File: src/rtl/mcp23s17_spi_responder.sv
// MCP23S17-compatible SPI mode-0 responder (BANK=0 register map) with
// compare-to-previous pin interrupts, running entirely in the clk domain.
module mcp23s17_spi_responder #(
    parameter logic [2:0] HW_ADDR     = 3'b000,
    parameter int         SYNC_STAGES = 2
) (
    input  logic       clk,
    input  logic       rst,
    input  logic       spi_cs_n,
    input  logic       spi_sck,
    input  logic       spi_mosi,
    output logic       spi_miso,
    output logic       spi_miso_oe,
    input  logic [7:0] gpio_a_in,
    input  logic [7:0] gpio_b_in,
    output logic [7:0] gpio_a_out,
    output logic [7:0] gpio_b_out,
    output logic [7:0] gpio_a_dir,
    output logic [7:0] gpio_b_dir,
    output logic [7:0] gpio_a_pu,
    output logic [7:0] gpio_b_pu,
    output logic       inta,
    output logic       intb,
    output logic       inta_oe,
    output logic       intb_oe
);

    typedef enum logic [2:0] {
        ST_IDLE   = 3'd0,
        ST_OPCODE = 3'd1,
        ST_ADDR   = 3'd2,
        ST_DATA   = 3'd3,
        ST_IGNORE = 3'd4
    } state_t;

    logic [SYNC_STAGES-1:0] cs_sync, sck_sync, mosi_sync;
    logic [7:0] gpa_sync [SYNC_STAGES];
    logic [7:0] gpb_sync [SYNC_STAGES];
    logic       cs_s, sck_s, mosi_s, cs_prev, sck_prev;
    logic [7:0] gpa_s, gpb_s, gpa_prev, gpb_prev;

    state_t     state, state_nxt;
    logic [2:0] bit_cnt;
    logic [6:0] rx_sh;
    logic [7:0] rx_byte, tx_sh, ptr, ptr_inc, rd_data;
    logic       rw, load_pend, miso_oe_r;
    logic       sck_rise, sck_fall, cs_fall, byte_done, wr_en, ld_en;

    logic [7:0] iodir_a, iodir_b, gpinten_a, gpinten_b, gppu_a, gppu_b;
    logic [7:0] olat_a, olat_b, intf_a, intf_b, intcap_a, intcap_b, iocon;
    logic [7:0] chg_a, chg_b;
    logic       clr_a, clr_b, act_a, act_b, pin_a, pin_b;
    logic       inta_r, intb_r, inta_oe_r, intb_oe_r;

    logic mirror, seqop, haen, odr, intpol;
    assign mirror = iocon[6];
    assign seqop  = iocon[5];
    assign haen   = iocon[3];
    assign odr    = iocon[2];
    assign intpol = iocon[1];

    // Input synchronisers and edge history; left unreset so a reset pulse
    // during a frame cannot fabricate a cs_n falling edge.
    always_ff @(posedge clk) begin
        cs_sync     <= {cs_sync[SYNC_STAGES-2:0], spi_cs_n};
        sck_sync    <= {sck_sync[SYNC_STAGES-2:0], spi_sck};
        mosi_sync   <= {mosi_sync[SYNC_STAGES-2:0], spi_mosi};
        gpa_sync[0] <= gpio_a_in;
        gpb_sync[0] <= gpio_b_in;
        for (int i = 1; i < SYNC_STAGES; i++) begin
            gpa_sync[i] <= gpa_sync[i-1];
            gpb_sync[i] <= gpb_sync[i-1];
        end
        cs_prev  <= cs_s;
        sck_prev <= sck_s;
        gpa_prev <= gpa_s;
        gpb_prev <= gpb_s;
    end

    assign cs_s      = cs_sync[SYNC_STAGES-1];
    assign sck_s     = sck_sync[SYNC_STAGES-1];
    assign mosi_s    = mosi_sync[SYNC_STAGES-1];
    assign gpa_s     = gpa_sync[SYNC_STAGES-1];
    assign gpb_s     = gpb_sync[SYNC_STAGES-1];
    assign sck_rise  = sck_s & ~sck_prev;
    assign sck_fall  = ~sck_s & sck_prev;
    assign cs_fall   = ~cs_s & cs_prev;
    assign byte_done = sck_rise && (bit_cnt == 3'd7);
    assign rx_byte   = {rx_sh, mosi_s};
    assign wr_en     = byte_done && (state == ST_DATA) && !rw;
    assign ld_en     = sck_fall && load_pend && (state != ST_IDLE) && !cs_s;
    assign ptr_inc   = seqop ? ptr : ((ptr == 8'h15) ? 8'h00 : ptr + 8'd1);

    // Frame state register
    always_ff @(posedge clk) begin
        if (rst) begin
            state <= ST_IDLE;
        end else begin
            state <= state_nxt;
        end
    end

    // Frame next-state decode; chip select high overrides everything
    always_comb begin
        state_nxt = state;
        if (cs_s) begin
            state_nxt = ST_IDLE;
        end else begin
            case (state)
                ST_IDLE: begin
                    if (cs_fall) state_nxt = ST_OPCODE;
                    else         state_nxt = ST_IDLE;
                end
                ST_OPCODE: begin
                    if (!byte_done)
                        state_nxt = ST_OPCODE;
                    else if ((rx_byte[7:4] != 4'b0100) || (haen && (rx_byte[3:1] != HW_ADDR)))
                        state_nxt = ST_IGNORE;
                    else
                        state_nxt = ST_ADDR;
                end
                ST_ADDR: begin
                    if (byte_done) state_nxt = ST_DATA;
                    else           state_nxt = ST_ADDR;
                end
                ST_DATA:   state_nxt = ST_DATA;
                ST_IGNORE: state_nxt = ST_IGNORE;
                default:   state_nxt = ST_IDLE;
            endcase
        end
    end

    // Shift registers, bit counter, register pointer and TX loading
    always_ff @(posedge clk) begin
        if (rst) begin
            bit_cnt   <= 3'd0;
            rx_sh     <= 7'd0;
            rw        <= 1'b0;
            ptr       <= 8'h00;
            load_pend <= 1'b0;
            tx_sh     <= 8'h00;
            miso_oe_r <= 1'b0;
        end else begin
            miso_oe_r <= (state == ST_DATA) && rw && !cs_s;
            if ((state == ST_IDLE) || cs_s) begin
                bit_cnt   <= 3'd0;
                load_pend <= 1'b0;
            end else begin
                if (sck_rise) begin
                    bit_cnt <= bit_cnt + 3'd1;
                    rx_sh   <= {rx_sh[5:0], mosi_s};
                end
                if (byte_done) begin
                    case (state)
                        ST_OPCODE: rw <= rx_byte[0];
                        ST_ADDR: begin
                            ptr       <= rx_byte;
                            load_pend <= rw;
                        end
                        ST_DATA: begin
                            if (rw) load_pend <= 1'b1;
                            else    ptr       <= ptr_inc;
                        end
                        default: ;
                    endcase
                end
                if (sck_fall) begin
                    if (load_pend) begin
                        tx_sh     <= rd_data;
                        ptr       <= ptr_inc;
                        load_pend <= 1'b0;
                    end else begin
                        tx_sh <= {tx_sh[6:0], 1'b0};
                    end
                end
            end
        end
    end

    // Register read multiplexer
    always_comb begin
        rd_data = 8'h00;
        case (ptr)
            8'h00:        rd_data = iodir_a;
            8'h01:        rd_data = iodir_b;
            8'h04:        rd_data = gpinten_a;
            8'h05:        rd_data = gpinten_b;
            8'h0A, 8'h0B: rd_data = iocon;
            8'h0C:        rd_data = gppu_a;
            8'h0D:        rd_data = gppu_b;
            8'h0E:        rd_data = intf_a;
            8'h0F:        rd_data = intf_b;
            8'h10:        rd_data = intcap_a;
            8'h11:        rd_data = intcap_b;
            8'h12:        rd_data = (iodir_a & gpa_s) | (~iodir_a & olat_a);
            8'h13:        rd_data = (iodir_b & gpb_s) | (~iodir_b & olat_b);
            8'h14:        rd_data = olat_a;
            8'h15:        rd_data = olat_b;
            default:      rd_data = 8'h00;
        endcase
    end

    // Writable configuration and output latches
    always_ff @(posedge clk) begin
        if (rst) begin
            iodir_a   <= 8'hFF;
            iodir_b   <= 8'hFF;
            gpinten_a <= 8'h00;
            gpinten_b <= 8'h00;
            iocon     <= 8'h00;
            gppu_a    <= 8'h00;
            gppu_b    <= 8'h00;
            olat_a    <= 8'h00;
            olat_b    <= 8'h00;
        end else if (wr_en) begin
            case (ptr)
                8'h00:        iodir_a   <= rx_byte;
                8'h01:        iodir_b   <= rx_byte;
                8'h04:        gpinten_a <= rx_byte;
                8'h05:        gpinten_b <= rx_byte;
                8'h0A, 8'h0B: iocon     <= {rx_byte[7:1], 1'b0};
                8'h0C:        gppu_a    <= rx_byte;
                8'h0D:        gppu_b    <= rx_byte;
                8'h12, 8'h14: olat_a    <= rx_byte;
                8'h13, 8'h15: olat_b    <= rx_byte;
                default: ;
            endcase
        end else begin
            iodir_a <= iodir_a;
        end
    end

    assign chg_a = (gpa_s ^ gpa_prev) & gpinten_a & iodir_a;
    assign chg_b = (gpb_s ^ gpb_prev) & gpinten_b & iodir_b;
    assign clr_a = ld_en && ((ptr == 8'h10) || (ptr == 8'h12));
    assign clr_b = ld_en && ((ptr == 8'h11) || (ptr == 8'h13));
    assign act_a = |intf_a;
    assign act_b = |intf_b;
    assign pin_a = mirror ? (act_a | act_b) : act_a;
    assign pin_b = mirror ? (act_a | act_b) : act_b;

    // Interrupt capture (a new event beats a same-cycle clear) and pin drive
    always_ff @(posedge clk) begin
        if (rst) begin
            intf_a    <= 8'h00;
            intf_b    <= 8'h00;
            intcap_a  <= 8'h00;
            intcap_b  <= 8'h00;
            inta_r    <= 1'b1;
            intb_r    <= 1'b1;
            inta_oe_r <= 1'b1;
            intb_oe_r <= 1'b1;
        end else begin
            if ((chg_a != 8'h00) && ((intf_a == 8'h00) || clr_a)) begin
                intf_a   <= chg_a;
                intcap_a <= gpa_s;
            end else if (clr_a) begin
                intf_a <= 8'h00;
            end else begin
                intf_a <= intf_a;
            end
            if ((chg_b != 8'h00) && ((intf_b == 8'h00) || clr_b)) begin
                intf_b   <= chg_b;
                intcap_b <= gpb_s;
            end else if (clr_b) begin
                intf_b <= 8'h00;
            end else begin
                intf_b <= intf_b;
            end
            if (odr) begin
                inta_r    <= 1'b0;
                intb_r    <= 1'b0;
                inta_oe_r <= pin_a;
                intb_oe_r <= pin_b;
            end else begin
                inta_r    <= pin_a ^ ~intpol;
                intb_r    <= pin_b ^ ~intpol;
                inta_oe_r <= 1'b1;
                intb_oe_r <= 1'b1;
            end
        end
    end

    assign spi_miso    = tx_sh[7];
    assign spi_miso_oe = miso_oe_r;
    assign gpio_a_out  = olat_a;
    assign gpio_b_out  = olat_b;
    assign gpio_a_dir  = iodir_a;
    assign gpio_b_dir  = iodir_b;
    assign gpio_a_pu   = gppu_a;
    assign gpio_b_pu   = gppu_b;
    assign inta        = inta_r;
    assign intb        = intb_r;
    assign inta_oe     = inta_oe_r;
    assign intb_oe     = intb_oe_r;

endmodule

File: config.mk
export PLATFORM = asap7
export DESIGN_NAME = mcp23s17_spi_responder
export DESIGN_NICKNAME = d
export VERILOG_FILES = /design/src/rtl/mcp23s17_spi_responder.sv
export SDC_FILE = /design/constraint.sdc
export NUM_CORES = 1
export LEC_CHECK = 0
export ABC_AREA = 0
export BUFFER_PORTS_ARGS = -buffer_cell BUFx2_ASAP7_75t_R
export CAP_MARGIN = 20
export CORE_AREA = 1 1 18.3 18.5
export CORNER = BC
export DETAILED_ROUTE_END_ITERATION = 16
export DIE_AREA = 0 0 19.3 19.5
export HOLD_SLACK_MARGIN = 12.0
export SLEW_MARGIN = 30
export SYNTH_ARGS = -nofsm -noshare
export SYNTH_HDL_FRONTEND = slang
export SYNTH_SLANG_ARGS = --single-unit
File: constraint.sdc
# times in ps, capacitances in fF
create_clock -name clk -period 320 [get_ports clk]
set_input_delay 16 -clock clk [delete_from_list [all_inputs] [get_ports clk]]
set_output_delay 16 -clock clk [all_outputs]
set_load 2 [all_outputs]
; Yosys cells after proc, flatten, opt, wreduce, memory -nomap -nowiden
; Memories as Yosys holds them, arrays and structs flattened.
; Index checks and enable logic that the tools add are counted.
[totals]
reg_bits = 163
latchBits = 0
mem_bits_rw = 32
romBits = 0
input_bits = 21
output_inout_bits = 54
word_cells = 161
memories = 2
[op_classes]
add_sub_neg = 2
n_mul = 0
n_div = 0
magnitude_cmp = 0
n_eq_ne = 21
shifts = 0
mux = 27
n_bitwise = 26
reduce_logical = 51
[memory_table]
columns = name, words, width, read_ports, rd_clocked_by_memory_dff, wr, line
row1 = gpa_sync, 2, 8, 2, 0, 2, 37  ; logic [7:0] gpa_sync [SYNC_STAGES];
row2 = gpb_sync, 2, 8, 2, 0, 2, 38  ; logic [7:0] gpb_sync [SYNC_STAGES];
[op_table]
columns = cell, n
row1 = one-hot mux 8 bit (15 select lines), 1
row2 = two-way mux 8 bit, 11
row3 = bitwise AND 8 bit, 8
row4 = equality test 8 x 4 -> 1 bit (second input constant), 6
row5 = equality test 8 x 5 -> 1 bit (second input constant), 6
row6 = zero test 8 bit, 3
row7 = AND reduction 2 bit, 11
row8 = equality test 8 x 3 -> 1 bit (second input constant), 2
row9 = inverter 8 bit, 2
row10 = OR 8 bit, 2
row11 = one-hot mux 8 bit (2 select lines), 1
row12 = nonzero test 8 bit, 2
row13 = OR reduction 8 bit, 2
row14 = bitwise XOR 8 bit, 2
row15 = one-hot mux 3 bit (5 select lines), 1
row16 = logical AND 1 bit, 13
row17 = OR reduction 2 bit, 6
row18 = two-way mux 1 bit, 10
row19 = adder 8 x 1 -> 8 bit (second input constant), 1
row20 = equality test 8 x 1 -> 1 bit (second input constant), 1
row21 = equality test 3 x 2 -> 1 bit (second input constant), 2
row22 = equality test 3 bit (second input constant), 2
row23 = logical OR 1 bit, 6
row24 = two-way mux 3 bit, 2
row25 = other kinds (13), 24

; Depth between registers and ports, before layout
; Gate-level depths: netlist of run 1.
[depth]
word_depth = 9
depth_mapped = 12
ltp_nobuf = 7

; Worst setup path after synthesis of run 1
; Ideal clock, no wire load.
[synth_path]
path_type = reg2reg
startpoint = register sck_prev
endpoint = register iocon[2]
t_arrival_ps = 243.8
path_slack_ps = 61.0
path_stages_with_launch = 10
period_less_slack_ps = 259.0
path_cell_list = DFFHQNx1 -> INVx2 -> OR5x1 -> BUFx3 -> OR2x2 -> OR3x1 -> OR5x1 -> BUFx3 -> NAND2x1 -> OA211x2
[synth_via]
elab_chain_cells = 6
[synth_lines]
columns = item, line
row1 = start: declaration, 39  ; logic cs_s, sck_s, mosi_s, cs_prev, sck_prev;
row2 = start signal: assignment, 75  ; sck_prev <= sck_s;
row3 = inverter 1 bit, 85  ; assign sck_rise = sck_s & ~sck_prev;
row4 = bitwise AND 1 bit, 85
row5 = logical AND 1 bit, 88  ; assign byte_done = sck_rise && (bit_cnt == 3'd7);
row6 = logical AND 1 bit (2 in series), 90  ; assign wr_en = byte_done && (state == ST_DATA) && !rw;
row7 = AND reduction 2 bit (no line), --
row8 = end signal: assignment, 221  ; 8'h0A, 8'h0B: iocon <= {rx_byte[7:1], 1'b0};
row9 = end: declaration, 50  ; logic [7:0] olat_a, olat_b, intf_a, intf_b, intcap_a, intcap_b, iocon;
; No other way between the ends.
; A chain may end at the register's enable or synchronous reset.

; Worst setup path after layout of run 1
[layout_path]
startpoint = register ptr[0]
endpoint = register olat_b[4], in the netlist gpio_b_out[4]
[layout_via]
elab_chain_cells = 3
word_cells_on_any_way = 4
classes_between = eq/ne (2) / reduce/logical (2)
[layout_lines]
columns = item, line
row1 = start: declaration, 45  ; logic [7:0] rx_byte, tx_sh, ptr, ptr_inc, rd_data;
row2 = start signal: assignment, 157  ; ptr <= rx_byte;
row3 = start signal: assignment, 162  ; else ptr <= ptr_inc;
row4 = start signal: assignment, 170  ; ptr <= ptr_inc;
row5 = equality test 8 x 5 -> 1 bit, 216  ; case (ptr)
row6 = OR reduction 2 bit *, 216
row7 = AND reduction 2 bit (no line) *, --
row8 = end signal: assignment, 225  ; 8'h13, 8'h15: olat_b <= rx_byte;
row9 = end: declaration, 50
; Mark *: on every way between the ends. The rest lies on a longest branch, timed or not.

==> summary.txt, run 1 <==
worst-path maximum fanout -> 16
Post-synth ARST share -> 0%
first-pass GRT wire length -> 5260 µm
Root Buffer -> BUFx4
Syn-to-layout area delta -> 15.3%
top cells by area, synth -> DFFHQNx1 43%, OA211x2 8.1%, NAND2x1 7.3%, INVx1 5.0%, AO21x1 4.8%
Setup Viol. Count Final -> 0
Worst Hold Class -> input port to flop
Yosys Warn Count -> 1
Main synth FF type -> DFFHQNx1
sequential-to-total area share from yosys stat -> 42.8%
largest net degree at the start of global routing -> 93
total CTS buffers -> 17
# rows -> 64
hold_ws -> 14.9 ps
Max Slew Vio Count -> 0
r2r worst-path depth -> 5
data arrival time of the worst path -> 339 ps
biggest registers after layout -> gpa_sync (16), gpb_sync (16)
starting DRC count in detailed routing -> 242
Final Skew -> 6.46 ps
wire per inst -> 2.74 µm
fin crit share -> 88.6%
core area -> 298 µm²
port bufs -> 74
Rel. slew slack -> 39.2%
Starting Density -> 44.6%
Crit Path Class -> flop to flop
f_max -> 3530 MHz
Clk Latency, worst-skew pair -> 67 ps
vias -> 10500
Syn Inst Count -> 1032
Power Density -> 12000 mW/mm²
Final #Nets -> 1215
Worst Tran Pin Value -> 194 ps
final hold viol count -> 0
final setup TNS -> 0 ps
drt total wl -> 3660 µm
leading cell type by number of instances after synthesis -> DFFHQNx1
post-route cell area -> 153 µm²
Non-Filler Instances -> 1334
Max clock buf depth -> 2
placed insts -> 1187
Resized Gates After CTS -> 0
DR pass1 iterations -> 6
Worst-path clk slew -> 15 ps
die area -> 376 µm²
Hold Path Stages -> 5
synth cell count leaders -> 195 x DFFHQNx1, 153 x INVx1, 111 x NAND2x1
GRT Total Usage -> 11.6%
mean area per synthesized cell -> 0.129 µm²
diode count -> 0
H-tree depth -> 4
vias in the first global route -> 8863
RD Place Congestion -> 0.654
Worst Setup Start Kind -> flop
Worst setup EP type -> flop
Pleak -> 101 nW
Die H -> 19.5 µm
largest area contributor in the netlist -> DFFHQNx1
Critical Path RT -> 375 ps
HPWL after DPL -> 2650 µm
DP Area -> 138 µm²
worst ir drop on vdd -> 4920 µV
Yosys reg bits -> 195
Max-Cap Viols -> 0
DRT antenna net count -> 0
syn_nets -> 1053
global route total overflow -> 0
status -> completed
TritonCTS clock tree -> built
Synth top area share -> 42.8%
Final min period -> 283 ps
drt via density -> 7.87
RSZ-0062 raised after global routing -> false
share of layout cells above drive strength 1 -> 35.7%
Die Width -> 19.3 µm
mapped cell area -> 133 µm²
DRC viols -> 0
# Post-CTS Setup Buffers -> 0
post-synth cell types -> 39
clock sink total -> 195
total I/O pin count -> 75
report_power, final:
part | leakage, nW | switching [mW] | internal [mW] | total (mW)
clock | 5.37 | 0.376 | 0.445 | 0.820
sequential | 30.5 | 0.00941 | 0.920 | 0.929
combinational | 65.5 | 0.0414 | 0.0495 | 0.0909
per-stage QoR:
step	total power, mW	setup slack [ps]	util, %
2_1_floorplan	1.01	61.0	-
3_3_place_gp	1.02	47.2	46.5
5_1_grt	1.87	34.0	51.4
4_1_cts	1.84	41.4	51.4
6_report	1.84	36.5	51.4
3_5_place_dp	1.02	46.2	46.5
critical path, stage by stage (launching register included):
cell      delay, ps
DFFHQNx1         66
INVx1            44
AND2x2           39
NAND2x1          24
AO21x1           57
OA211x2          34
final timing paths:
kind	from	to	slack, ps
hold / removal	rst	ptr[6]	15
hold reg to reg	gpb_sync[0][3]	gpb_sync[0][11]	26
setup reg to reg	ptr[0]	gpio_b_out[4]	37
setup / recovery	ptr[0]	gpio_b_out[4]	37
layout make-up:
class                   instances  area (µm²)
fillers                      1532         145
clock buffers                  23        4.83
multi-input cells             614        63.6
flip-flops and latches        195        56.9
repair buffers                212        15.8
well taps                     128        3.73
inverters                     154        6.75
clock inverters                 8        1.55
kinds of logic after synthesis:
kind of cell,share of synthesized area (%)
and+or+nand+nor,23.2
buffers and inverters,9.28
AOI/OAI and AO/OA,22.0
DFF,42.8
xor gates and xnor gates,2.78
what timing repair did:
action | 4_1_cts | 5_1_grt
endpoints found under the hold margin | 54 | 0
setup endpoints to repair | 0 | 0
hold buffers | 116 | 0
cell usage in the layout (no fill, tap or decap), types with 5 or more instances in the layout:
master    netlist  final
AO21x1         73     73
AOI21x1         8      8
AO32x1         26     26
OA211x2        92     92
XNOR2x2        18     18
OA21x2         12     12
OR5x1          13     13
AND2x2         22     22
OAI21x1        11     11
OR4x1          16     16
NOR2x1         35     35
BUFx3           9     22
OR3x1          56     56
AND3x1         28     28
OR2x2          19     19
AND5x1          5      5
DFFHQNx1      195    195
XOR2x2          5      5
BUFx10          0     16
AND4x1         17     17
BUFx2          54    190
NAND3x1         6      6
OAI22x1        16     16
NAND2x1       111    111
INVx1         153    153
metal layers:
metal  routed length (µm)  up-vias  global-route usage [%]
M5                     57        3                    2.10
M3                   1730      766                    22.6
M2                   1480     5782                    28.8
M1                      -     3886                       -
M6                      4        0                       0
M7                      0        -                       0
M4                    385       63                    3.29
(Power assumes the default switching activity.)
==> inputs of run 2 (changes only) <==
--- a/config.mk
+++ b/config.mk
@@ -8,10 +8,11 @@
 export ABC_AREA = 0
 export BUFFER_PORTS_ARGS = -buffer_cell BUFx2_ASAP7_75t_R
 export CAP_MARGIN = 20
-export CORE_AREA = 1 1 18.3 18.5
+export CORE_AREA = 1.5 1.5 18.8 19
 export CORNER = BC
+export CTS_CLUSTER_DIAMETER = 40
 export DETAILED_ROUTE_END_ITERATION = 16
-export DIE_AREA = 0 0 19.3 19.5
+export DIE_AREA = 0 0 20.3 20.5
 export HOLD_SLACK_MARGIN = 12.0
 export SLEW_MARGIN = 30
 export SYNTH_ARGS = -nofsm -noshare
==> summary.txt, run 2 (synthesized netlist as in run 1, its figures left out) <==
status -> completed (unchanged)
CP Cell Sequence -> AND4x1 -> AND3x1 -> AND4x1 -> OR2x6 -> NAND2x2 -> OR4x1 -> AOI21x1 (was INVx1 -> AND2x2 -> NAND2x1 -> AO21x1 -> OA211x2)
Crit Path Class -> flop to flop (unchanged)
core area -> 299 µm² (was 298 µm²)
diode count -> 0 (unchanged)
slowest CP cell -> DFFHQNx1 (unchanged)
Setup Viol. Count Final -> 0 (unchanged)
GRT Total Usage -> 10.6% (was 11.6%)
Max clock buf depth -> 2 (unchanged)
total CTS buffers -> 17 (unchanged)
vias in the first global route -> 8929 (was 8863)
CP bufs+invs -> 0 (was 1)
HPWL after DPL -> 2660 µm (was 2650 µm)
clock sink total -> 195 (unchanged)
Syn-to-layout area delta -> 15.7% (was 15.3%)
Worst Setup Start Kind -> flop (unchanged)
biggest registers after layout -> gpa_sync (16), gpb_sync (16) (unchanged)
drt via density -> 7.92 (was 7.87)
most frequent cells in the layout -> 195 x DFFHQNx1, 190 x BUFx2, 153 x INVx1 (unchanged)
worst-path maximum fanout -> 16 (unchanged)
Die H -> 20.5 µm (was 19.5 µm)
Critical Path RT -> 373 ps (was 375 ps)
die area -> 416 µm² (was 376 µm²)
drt total wl -> 3710 µm (was 3660 µm)
port bufs -> 74 (unchanged)
critical path's top delay family -> simple AND/OR/NAND/NOR gates (was compound AO/OA/AOI/OAI gates)
Worst Hold Class -> input port to flop (unchanged)
Worst Tran Pin Value -> 163 ps (was 194 ps)
vias -> 10500 (about the same)
wire per inst -> 2.79 µm (was 2.74 µm)
hold_ws -> 14.4 ps (was 14.9 ps)
DRT antenna net count -> 0 (unchanged)
first-pass GRT wire length -> 5330 µm (was 5260 µm)
global route total overflow -> 0 (unchanged)
final setup TNS -> 0 ps (unchanged)
commonest non-fill, non-tap cell in the layout -> DFFHQNx1 (unchanged)
Max Slew Vio Count -> 0 (unchanged)
DRC viols -> 0 (unchanged)
Worst setup EP type -> flop (unchanged)
starting DRC count in detailed routing -> 295 (was 242)
share of layout cells above drive strength 1 -> 35.5% (was 35.7%)
final hold viol count -> 0 (unchanged)
largest net degree at the start of global routing -> 93 (unchanged)
fin crit share -> 88.9% (was 88.6%)
Worst-path clk slew -> 17 ps (was 15 ps)
data arrival time of the worst path -> 337 ps (was 339 ps)
Die Width -> 20.3 µm (was 19.3 µm)
Final #Nets -> 1209 (was 1215)
Clk Latency, worst-skew pair -> 69 ps (was 67 ps)
f_max -> 3520 MHz (was 3530 MHz)
Root Buffer -> BUFx4 (unchanged)
# rows -> 64 (unchanged)
Power Density -> 11700 mW/mm² (was 12000 mW/mm²)
Rel. slew slack -> 48.9% (was 39.2%)
Starting Density -> 44.5% (was 44.6%)
Max-Cap Viols -> 0 (unchanged)
slowest stage delay, CP -> 63 ps (was 66 ps)
Final min period -> 284 ps (was 283 ps)
CP dominant cell by count -> AND4x1
DR pass1 iterations -> 4 (was 6)
Resized Gates After CTS -> 0 (unchanged)
total I/O pin count -> 75 (unchanged)
TritonCTS clock tree -> built (unchanged)
Pleak -> 100 nW (was 101 nW)
RSZ-0062 raised after global routing -> false (unchanged)
Final Skew -> 7.07 ps (was 6.46 ps)
RD Place Congestion -> 0.644 (was 0.654)
H-tree depth -> 4 (unchanged)
worst ir drop on vdd -> 4240 µV (was 4920 µV)
run 2: changes by cell type in the layout (fill, tap and decap cells not counted), sizes merged:
cell     delta
BUF        -12
CKINVDC     +7
run 2: where the power goes:
group / total [mW] / switching (mW) / internal [mW]
logic: 0.0911 / 0.0416 / 0.0494
clock network: 0.786 / 0.436 / 0.350
registers: 0.928 / 0.00935 / 0.918
total: 1.80 / 0.487 / 1.32
run 2: path summary, 6_finish.rpt:
kind | from | cells after the start | slack, ps | to
max | ptr[5] | 7 | 36 | intf_b[4]
min | rst | 5 | 14 | ptr[6]
max reg2reg | ptr[5] | 7 | 36 | intf_b[4]
min reg2reg | gpa_sync[0][1] | 1 | 21 | gpa_sync[0][9]
run 2: metal layers:
metal | global-route usage, % | vias to the layer above | wire length, µm
M2 | 26.4 | 5779 | 1530
M6 | 0 | 2 | 0
M5 | 2.16 | 4 | 92
M1 | - | 3875 | -
M7 | 0 | - | 1
M3 | 20.1 | 796 | 1690
M4 | 3.02 | 76 | 400
run 2: final cells by class:
| type | instances | area, µm² |
|---|---|---|
| fillers | 1598 | 145 |
| clock inverters | 15 | 4.01 |
| clock buffers | 17 | 3.37 |
| multi-input cells | 614 | 63.6 |
| repair buffers | 206 | 15.3 |
| flip-flops and latches | 195 | 56.9 |
| inverters | 154 | 6.75 |
| well taps | 128 | 3.73 |
run 2: through the flow:
stage                     setup WS [ps]  util [%]  std cells  instance area, µm²  power, mW
after detailed placement           44.6      46.1       1181                 138       1.02
after floorplan                    61.0         -       1032                 133       1.01
after global routing               32.3      51.4       1329                 154       1.84
after global placement             46.3      46.1       1181                 138       1.02
after CTS                          40.8      51.4       1329                 154       1.81
final                              35.6      51.4       1329                 154       1.80
run 2: timing repair:
action / CTS / global route
hold buffers: 116 / 0
hold endpoints to repair: 55 / 0
setup buffers: 0 / 0
endpoints found under the setup margin: 0 / 0
run 2: tightest hold or removal path: stages:
cell	delay, ps
BUFx2	10
BUFx2	12
BUFx2	13
BUFx3	23
AOI21x1	12
==> inputs of run 3 (changes only) <==
--- a/config.mk
+++ b/config.mk
@@ -14,6 +14,7 @@
 export DETAILED_ROUTE_END_ITERATION = 16
 export DIE_AREA = 0 0 20.3 20.5
 export HOLD_SLACK_MARGIN = 12.0
+export PLACE_DENSITY = 0.62
 export SLEW_MARGIN = 30
 export SYNTH_ARGS = -nofsm -noshare
 export SYNTH_HDL_FRONTEND = slang
==> summary.txt, run 3 (synthesized netlist as in run 1, its figures left out) <==
Starting Density -> 44.5% (unchanged)
Max-Cap Viols -> 0 (unchanged)
Syn-to-layout area delta -> 14.8% (was 15.7%)
hold_ws -> 16.6 ps (was 14.4 ps)
CP endpoint -> intf_b[4] (unchanged)
f_max -> 3460 MHz (was 3520 MHz)
status -> completed (unchanged)
global routing's busiest layer -> M2 (unchanged)
RD Place Congestion -> 0.626 (was 0.644)
drt total wl -> 3650 µm (was 3710 µm)
DRT antenna net count -> 0 (unchanged)
Max clock buf depth -> 2 (unchanged)
# Post-CTS Setup Buffers -> 0 (unchanged)
vias -> 10400 (was 10500)
Power Density -> 11500 mW/mm² (was 11700 mW/mm²)
core area -> 299 µm² (unchanged)
worst ir drop on vdd -> 4780 µV (was 4240 µV)
Critical Path RT -> 374 ps (was 373 ps)
DP Area -> 138 µm² (about the same)
Worst Tran Pin Value -> 215 ps (was 163 ps)
Worst setup EP type -> flop (unchanged)
DRC viols -> 0 (unchanged)
Clk Latency, worst-skew pair -> 70 ps (was 69 ps)
Worst Setup Start Kind -> flop (unchanged)
starting DRC count in detailed routing -> 279 (was 295)
Crit Path Class -> flop to flop (unchanged)
diode count -> 0 (unchanged)
Pleak -> 101 nW (was 100 nW)
fin crit share -> 90.2% (was 88.9%)
worst-path maximum fanout -> 16 (unchanged)
RSZ-0062 raised after global routing -> false (unchanged)
sequential power share -> 52.9% (was 51.4%)
data arrival time of the worst path -> 342 ps (was 337 ps)
clock sink total -> 195 (unchanged)
M2 usage -> 25.1% (was 26.4%)
R2R setup slack -> 31 ps (was 36 ps)
Worst-path clk slew -> 15 ps (was 17 ps)
Worst Hold Class -> input port to flop (unchanged)
Net Sw Power -> 0.427 mW (was 0.487 mW)
Die H -> 20.5 µm (unchanged)
# rows -> 64 (unchanged)
total I/O pin count -> 75 (unchanged)
die area -> 416 µm² (unchanged)
fillcell total -> 1561 (was 1598)
Final #Nets -> 1215 (was 1209)
final setup TNS -> 0 ps (unchanged)
H-tree depth -> 4 (unchanged)
total CTS buffers -> 17 (unchanged)
share of layout cells above drive strength 1 -> 35.8% (was 35.5%)
RR Endpoint -> intf_b[4] (unchanged)
Power Internal -> 1.33 mW (was 1.32 mW)
r2r worst-path depth -> 7 (unchanged)
wire per inst -> 2.73 µm (was 2.79 µm)
Die Width -> 20.3 µm (unchanged)
most frequent cells in the layout -> 195 x DFFHQNx1, 192 x BUFx2, 153 x INVx1 (was 195 x DFFHQNx1, 190 x BUFx2, 153 x INVx1)
first-pass GRT wire length -> 5270 µm (was 5330 µm)
TritonCTS clock tree -> built (unchanged)
final hold viol count -> 0 (unchanged)
Switching Share -> 24.3% (was 27.0%)
reg2reg start -> ptr[6] (was ptr[5])
M4 Use GR -> 4.00% (was 3.02%)
GRT Total Usage -> 10.5% (was 10.6%)
HPWL after DPL -> 2610 µm (was 2660 µm)
Root Buffer -> BUFx4 (unchanged)
hold buffer count at cts -> 116 (unchanged)
Rel. slew slack -> 32.9% (was 48.9%)
Setup Viol. Count Final -> 0 (unchanged)
largest net degree at the start of global routing -> 93 (unchanged)
port bufs -> 74 (unchanged)
M3 Usage GRT -> 20.0% (was 20.1%)
drt via density -> 7.80 (was 7.92)
DR pass1 iterations -> 4 (unchanged)
commonest non-fill, non-tap cell in the layout -> DFFHQNx1 (unchanged)
biggest registers after layout -> gpa_sync (16), gpb_sync (16) (unchanged)
Resized Gates After CTS -> 0 (unchanged)
Final Skew -> 8.00 ps (was 7.07 ps)
Clock Power Share -> 41.9% (was 43.5%)
post-route cell area -> 152 µm² (was 154 µm²)
Worst Setup SP -> ptr[6] (was ptr[5])
Final min period -> 289 ps (was 284 ps)
Logic pwr share -> 5.2% (was 5.0%)
vias in the first global route -> 8978 (was 8929)
global route total overflow -> 0 (unchanged)
Max Slew Vio Count -> 0 (unchanged)
==> run 3: power groups by stage <==
stage,sequential [mW],clock [mW],combinational [mW]
3_5_place_dp,0.960,0,0.0598
6_report,0.929,0.735,0.0913
5_1_grt,0.929,0.767,0.0948
3_3_place_gp,0.959,0,0.0599
4_1_cts,0.930,0.736,0.0901
2_1_floorplan,0.958,0,0.0486
==> run 3: layout make-up <==
type | instances | area (µm²) | share of cell area, %
clock buffers | 21 | 3.86 | 2.53
well taps | 128 | 3.73 | 2.45
flip-flops and latches | 195 | 56.9 | 37.3
clock inverters | 11 | 1.75 | 1.15
repair buffers | 212 | 15.8 | 10.4
multi-input cells | 614 | 63.6 | 41.8
inverters | 154 | 6.75 | 4.43
==> run 3: stage by stage <==
step	cells	util, %	total power [mW]	setup WS, ps
global route	1335	51.0	1.79	27.5
detailed placement	1187	46.3	1.02	43.5
global placement	1187	46.3	1.02	45.6
finish	1335	51.0	1.76	31.2
floorplan	1032	-	1.01	61.0
CTS	1335	51.0	1.76	36.9
==> run 3: critical path: stages (launching register included) <==
cell and delay, ps:
DFFHQNx1 56, AND4x1 33, AND3x1 39, AND4x1 49, OR2x6 30, NAND2x2 20, OR4x1 33, AOI21x1 8
==> run 3: metal layers <==
layer  wire length (µm)  share of wire [%]
M2                 1430                 39
M3                 1660                 46
M4                  458                 13
M5                   77                2.1
M6                    5               0.14
M7                   10               0.27
==> run 3: how the worst min path moves through the flow <==
stage,slack (ps),cells past startpoint,end,from
finish,17,7,gpb_sync[0][5],gpio_b_in[5]
CTS,16,7,gpb_sync[0][6],gpio_b_in[6]
floorplan,7,0,cs_sync[0],spi_cs_n
detailed placement,18,1,gpb_sync[0][2],gpio_b_in[2]
global route,13,7,cs_sync[0],spi_cs_n
global placement,18,1,gpb_sync[0][1],gpio_b_in[1]
